--- config.mk ---
export PLATFORM = asap7
export DESIGN_NAME = mul_addtree_pipe_flat
export DESIGN_NICKNAME = d
export VERILOG_FILES = /design/src/rtl/mul_addtree_pipe_if.sv /design/src/rtl/mul_addtree_pipe.sv /design/src/flat_wrapper.sv
export SDC_FILE = /design/constraint.sdc
export NUM_CORES = 1
export LEC_CHECK = 0
export BUFFER_PORTS_ARGS = -buffer_cell BUFx2_ASAP7_75t_R
export CORE_MARGIN = 2
export CORE_UTILIZATION = 45
export CORNER = BC
export CTS_BUF_LIST = BUFx4_ASAP7_75t_R BUFx8_ASAP7_75t_R
export CTS_CLUSTER_SIZE = 12
export DETAILED_ROUTE_END_ITERATION = 8
export MAX_ROUTING_LAYER = M5
export PLACE_DENSITY = 0.65
export REMOVE_ABC_BUFFERS = 1
export SETUP_SLACK_MARGIN = 15.0
export SLEW_MARGIN = 30
export SYNTH_ARGS = -nofsm -noshare
export SYNTH_HDL_FRONTEND = slang
export SYNTH_SLANG_ARGS = --single-unit
--- constraint.sdc ---
# times in ps, capacitances in fF
create_clock -name clk -period 170 [get_ports clk]
set_input_delay 25.5 -clock clk [delete_from_list [all_inputs] [get_ports clk]]
set_output_delay 25.5 -clock clk [all_outputs]
set_load 1 [all_outputs]
--- src/rtl/mul_addtree_pipe_if.sv ---
// Operand/product bus for the pipelined adder-tree multiplier.
interface mul_addtree_pipe_if #(
    parameter int unsigned WIDTH = 4
);
    logic                 in_valid;
    logic [WIDTH-1:0]     mul_a;
    logic [WIDTH-1:0]     mul_b;
    logic [2*WIDTH-1:0]   mul_out;
    logic                 out_valid;

    // Producer side: drives operands, observes products.
    modport master (
        output in_valid,
        output mul_a,
        output mul_b,
        input  mul_out,
        input  out_valid
    );

    // Multiplier side: consumes operands, drives products.
    modport slave (
        input  in_valid,
        input  mul_a,
        input  mul_b,
        output mul_out,
        output out_valid
    );
endinterface

--- src/rtl/mul_addtree_pipe.sv ---
// Unsigned WIDTH x WIDTH multiplier: registered partial products followed by
// a registered binary adder tree. One operand pair per clock, fixed latency
// LAT = 1 + ceil(log2(WIDTH)), no stalls.
module mul_addtree_pipe #(
    parameter int unsigned WIDTH = 4
) (
    input  logic             clk,
    input  logic             rst,
    mul_addtree_pipe_if.slave bus
);

    localparam int unsigned PW     = 2 * WIDTH;
    localparam int unsigned LEVELS = $clog2(WIDTH);
    localparam int unsigned LAT    = 1 + LEVELS;

    // Level k holds ceil(WIDTH / 2^k) nodes; level 0 is the partial products,
    // level LEVELS is the single final sum that drives mul_out.
    for (genvar k = 0; k <= LEVELS; k++) begin : g_lvl
        localparam int unsigned CNT = (WIDTH + (1 << k) - 1) >> k;

        logic [PW-1:0] node [CNT];

        if (k == 0) begin : g_pp
            // Partial products: row i is mul_a gated by mul_b[i], shifted by i.
            always_ff @(posedge clk or posedge rst) begin
                if (rst) begin
                    for (int i = 0; i < int'(WIDTH); i++) begin
                        node[i] <= '0;
                    end
                end else begin
                    for (int i = 0; i < int'(WIDTH); i++) begin
                        node[i] <= bus.mul_b[i] ? (PW'(bus.mul_a) << i) : '0;
                    end
                end
            end
        end else begin : g_add
            localparam int unsigned PREV  = (WIDTH + (1 << (k - 1)) - 1) >> (k - 1);
            localparam int          PAIRS = int'(PREV / 2);
            localparam bit          ODD   = (PREV % 2) == 1;

            // Pairwise sums of the previous level; an odd last node is carried
            // forward unchanged so every path sees the same register count.
            always_ff @(posedge clk or posedge rst) begin
                if (rst) begin
                    for (int j = 0; j < int'(CNT); j++) begin
                        node[j] <= '0;
                    end
                end else begin
                    for (int j = 0; j < PAIRS; j++) begin
                        node[j] <= g_lvl[k-1].node[2*j] + g_lvl[k-1].node[2*j+1];
                    end
                    if (ODD) begin
                        node[CNT-1] <= g_lvl[k-1].node[PREV-1];
                    end
                end
            end
        end
    end

    logic [LAT-1:0] vld;

    // Valid bit travels in lockstep with the data through all LAT stages.
    always_ff @(posedge clk or posedge rst) begin
        if (rst) begin
            vld <= '0;
        end else begin
            vld <= {vld[LAT-2:0], bus.in_valid};
        end
    end

    assign bus.mul_out   = g_lvl[LEVELS].node[0];
    assign bus.out_valid = vld[LAT-1];

endmodule

--- src/flat_wrapper.sv ---
// flat-port wrapper written by rule: the top's interface ports become plain ports
module mul_addtree_pipe_flat 
#(
    parameter int unsigned WIDTH = 4
)
  (clk, rst, bus_in_valid, bus_mul_a, bus_mul_b, bus_mul_out, bus_out_valid);
  mul_addtree_pipe_if #(.WIDTH(WIDTH)) bus_i ();
  input  logic clk;
  input  logic rst;
  input wire logic [$bits(bus_i.in_valid)-1:0] bus_in_valid;
  input wire logic [$bits(bus_i.mul_a)-1:0] bus_mul_a;
  input wire logic [$bits(bus_i.mul_b)-1:0] bus_mul_b;
  output wire logic [$bits(bus_i.mul_out)-1:0] bus_mul_out;
  output wire logic [$bits(bus_i.out_valid)-1:0] bus_out_valid;
  assign bus_i.in_valid = bus_in_valid;
  assign bus_i.mul_a = bus_mul_a;
  assign bus_i.mul_b = bus_mul_b;
  assign bus_mul_out = bus_i.mul_out;
  assign bus_out_valid = bus_i.out_valid;
  mul_addtree_pipe #(.WIDTH(WIDTH)) u_core (.clk(clk), .rst(rst), .bus(bus_i));
endmodule
# == Word level (Yosys, flattened, before mapping) ==
# Cells that the tools add are included.
# word_totals
reg_bits,59
in_bits,11
word_cells,15
# classes
n_addsub,3
mux,4
# op_table
op,n
8-bit adder,3
7-bit two-way mux,1
6-bit two-way mux,1
5-bit two-way mux,1
4-bit two-way mux,1

# == Logic depth before layout (Yosys ltp) ==
# logic_depth
ltp_word,1
ltp_mapped,5

# == Worst setup path before layout ==
# OpenSTA, ideal clock, no wires.
# synth_timing
kind,reg-to-reg
startpoint,reg u_core.g_lvl[1].node[2] (netlist name)
endpoint,reg u_core.g_lvl[2].node (netlist bit u_core.bus.mul_out[4])
arrival_ps,140.7
required_time_ps,155.3
slack_ps,14.6
stages_incl_launch_ff,5
synth_period_minus_slack_ps,155.4
cell_sequence,DFFASRHQNx1 -> OR2x4 -> FAx1 -> XNOR2x2 -> XNOR2x2
# synth_via
elab_chain_cells,1
# synth_lines
element,line_no,text
"start, declared",mul_addtree_pipe.sv:21,logic [PW-1:0] node [CNT];
"start signal, assigned by index",mul_addtree_pipe.sv:50,node[j] <= g_lvl[k-1].node[2*j] + g_lvl[k-1].node[2*j+1];
"start signal, assigned by index",mul_addtree_pipe.sv:53,node[CNT-1] <= g_lvl[k-1].node[PREV-1];
8-bit adder,mul_addtree_pipe.sv:50,
"end signal, assigned by index",mul_addtree_pipe.sv:50,
"end signal, assigned by index",mul_addtree_pipe.sv:53,
"end, declared",mul_addtree_pipe.sv:21,
# Every way passes these cells.

# == Worst setup path in the final report ==
# layout_timing
startpoint,reg u_core.g_lvl[1].node[10] (netlist name)
endpoint,reg u_core.g_lvl[2].node (netlist bit u_core.bus.mul_out[4])
# Same word-level chain as after synthesis.

==> out/qor.yml <==
die:
  num_rows: 25
  core_area_um2: 47.39
  num_io_pins: 20
  dieArea_um2: 122.7
  die_h_um: 11.08
  die_w_um: 11.08
  start_util_pct: 47.54
drt:
  drcViolationCount: 0
  ant_nets: 0
  viasPerCell: 4.381
  drt_iter0_markers: 23
  drt_wl_total_um: 278
  vias: 1139
  wire_per_inst_um: 1.069
  firstDrtPassIters: 2
final_layout:
  fin_nets: 225
  area_delta_synth_final_pct: 33.08
  drive_above_1_share_pct: 41.90
  instances_no_fill: 260
  stdcell_area_um2: 29.98
  insertedDiodeCount: 0
setup_path:
  crit_chain: "OR2x6 -> FAx1 -> XNOR2x2 -> XNOR2x2"
  r2r_slack_ps: 16
  slowest_stage: "DFFASRHQNx1"
  cp_top_family: "flip-flops"
  reg2reg_depth: 4
  arrival_ps: 184
  path_buf_inv: 0
  cp_data_required_time_ps: 199
  path_class: "flop to flop"
  crit_fanout: 4
  crit_cells: 4
  crit_top_cell: "XNOR2x2"
  max_stage_delay_ps: 53
  crit_path_end_kind: "flop"
  start_kind: "flop"
timing:
  period_minus_slack_ps: 154.5
  setup_tns_ps: 0
  finalMaxSlewViolations: 0
  setup_viol: 0
  hold_violations: 0
  worst_pin_slew_ps: 63.82
  rsz0062_at_grt: "true"
  post-route-period-util_pct: 90.86
  max_slew_margin_pct: 80.06
  setup_ws_ps: 15.54
  fin_hold_ws_ps: 7.035
  finClkSkew_ps: 2.218
  clock.fmax_mhz: 6474
clocking:
  htreeDepth: 2
  numCtsBuffers: 5
  root_buffer: "BUFx4"
  cts.sinks: 39
  cts_tree: "done"
  insertion_delay_ps: 41
  ctsLongestPathBuffers: 2
  clkTransAtPathRegs_ps: 16
placed_design:
  portBuffers: 19
  hpwlAfterDp_um: 215.7
  gp_congestion: 0.5540
  placed_area_um2: 27.18
  dp_cells: 227
  post-place-ws_ps: 10.74
global_routing:
  grt_max_degree: 31
  grt_overflow: 0
  grt_usage_pct: 4.141
  grt_use_m4_pct: 2.022
  use_m2_pct: 4.709
  use_m3_pct: 7.003
  grt_pass1_vias: 1175
  busiest_layer: "M3"
  grt_pass1_wl_um: 489
logic_synthesis:
  ys_seq_elements: 39
  avgSynthCellArea_um2: 0.1893
  syn_area_um2: 22.53
  ys_seq_area_share_pct: 65.63
  ys_warn_count: 1
  ys_types: 18
  syn-instance-count: 119
power_and_ir_drop:
  p_per_area_nw_per_um2: 21700
  p_leak_nw: 13.44
  max-vdd-ir-drop_mv: 4.949
hold_path:
  min_path_type: "input pin to flop"
  worstHoldPathCells: 3
run:
  drv_cap: 0
status:
  outcome: "finished, final reports clean"
==> metrics by stage <==
stage	power (mW)	utilization, %
global placement	0.4357	57.35
CTS	0.6534	62.71
global route	0.6734	63.26
floorplan	0.4055	-
finish	0.6505	63.26
detailed placement	0.4383	57.35
==> cells in the mapped netlist <==
cell         number  area [um2]
XOR2x2            6      0.9623
OA31x2            3      0.6561
OR2x2             1     0.08748
AND2x2           17       1.487
OA21x2            1      0.1021
INVx1            30       1.312
XOR2x1            2      0.3499
AO21x1            2      0.1750
TIEHIx1           1     0.04374
MAJx2             1      0.1312
XNOR2x1           1      0.1750
OR2x4             2      0.2333
NOR2x1            4      0.3499
FAx1              5       1.021
DFFASRHQNx1      39       14.78
AO211x2           1      0.2333
AO21x2            1      0.1021
XNOR2x2           2      0.3208
==> cell type report <==
class	count	area [um2]
Fill cell	238	17.41
Sequential cell	39	14.78
Multi-Input combinational cell	49	6.444
Timing Repair Buffer	45	3.499
Tie cell	39	1.706
Tap cell	50	1.458
Inverter	30	1.312
Clock buffer	7	0.7144
Clock inverter	1	0.05832
==> routing by layer <==
metal | wire [um] | vias up
M7 | 0 | -
M6 | 0 | 0
M5 | 12 | 0
M4 | 27 | 9
M3 | 156 | 35
M2 | 82 | 631
M1 | - | 464
==> worst reg2reg max path, stage by stage, from the launching register on <==
cell and delay [ps]:
DFFASRHQNx1 53, OR2x6 26, FAx1 16, XNOR2x2 28, XNOR2x2 20
==> final timing paths <==
path,startpoint,end
worst max register to register,u_core.g_lvl[1].node[10]$_DFF_PP0_,u_core.bus.mul_out[4]$_DFF_PP0_
worst min-delay path,bus_in_valid,u_core.vld[0]$_DFF_PP0_
worst min register to register,u_core.vld[1]$_DFF_PP0_,u_core.vld[2]$_DFF_PP0_
worst max-delay path,u_core.g_lvl[1].node[10]$_DFF_PP0_,u_core.bus.mul_out[4]$_DFF_PP0_
min in group asynchronous,rst,u_core.bus.mul_out[7]$_DFF_PP0_
max in group asynchronous,rst,u_core.g_lvl[0].node[4]$_DFF_PP0_
==> logic make-up (layout without fill, tap and decap cells) <==
kind of cell             Yosys count  after routing  share of synthesized area, %
AO/OA/AOI/OAI                      8              8                         5.631
AND/OR/NAND/NOR                   24             24                         9.579
flip-flops                        39             39                         65.63
other                              1             39                        0.1942
buffers and inverters             30             83                         5.825
XOR/XNOR                          11             11                         8.026
adder cells (fa/ha/maj)            6              6                         5.113
==> timing repair <==
action                                 4_1_cts  5_1_grt
setup endpoints to repair                    3        7
endpoints found under the hold margin       26        0
gates resized for setup                      1        0
setup buffers                                7        3
hold buffers                                15        0
pin swaps                                    4        3
==> where the power goes <==
group | leakage, nW | switching [mW] | internal [mW]
logic | 8.50 | 0.0577 | 0.0767
registers | 4.37 | 0.0196 | 0.294
clock network | 0.565 | 0.102 | 0.0999
total | 13.4 | 0.179 | 0.471
==> sequential cells by signal, indices dropped and copies added, names as in the netlist <==
name and flops:
u_core.g_lvl.node 28, u_core.bus.mul_out 8, u_core.vld 3
==> layout by cell type, fill, tap and decap left out, types with 2 or more instances in the layout <==
cell,netlist,routed
INVx1,30,30
BUFx3,0,10
XNOR2x2,2,2
XOR2x2,6,6
BUFx4,0,7
DFFASRHQNx1,39,39
XOR2x1,2,2
FAx1,5,5
OA31x2,3,3
AO21x1,2,2
AND2x2,17,17
NOR2x1,4,4
TIEHIx1,1,39
BUFx2,0,34
No activity file was read; power rests on OpenSTA's default activity.
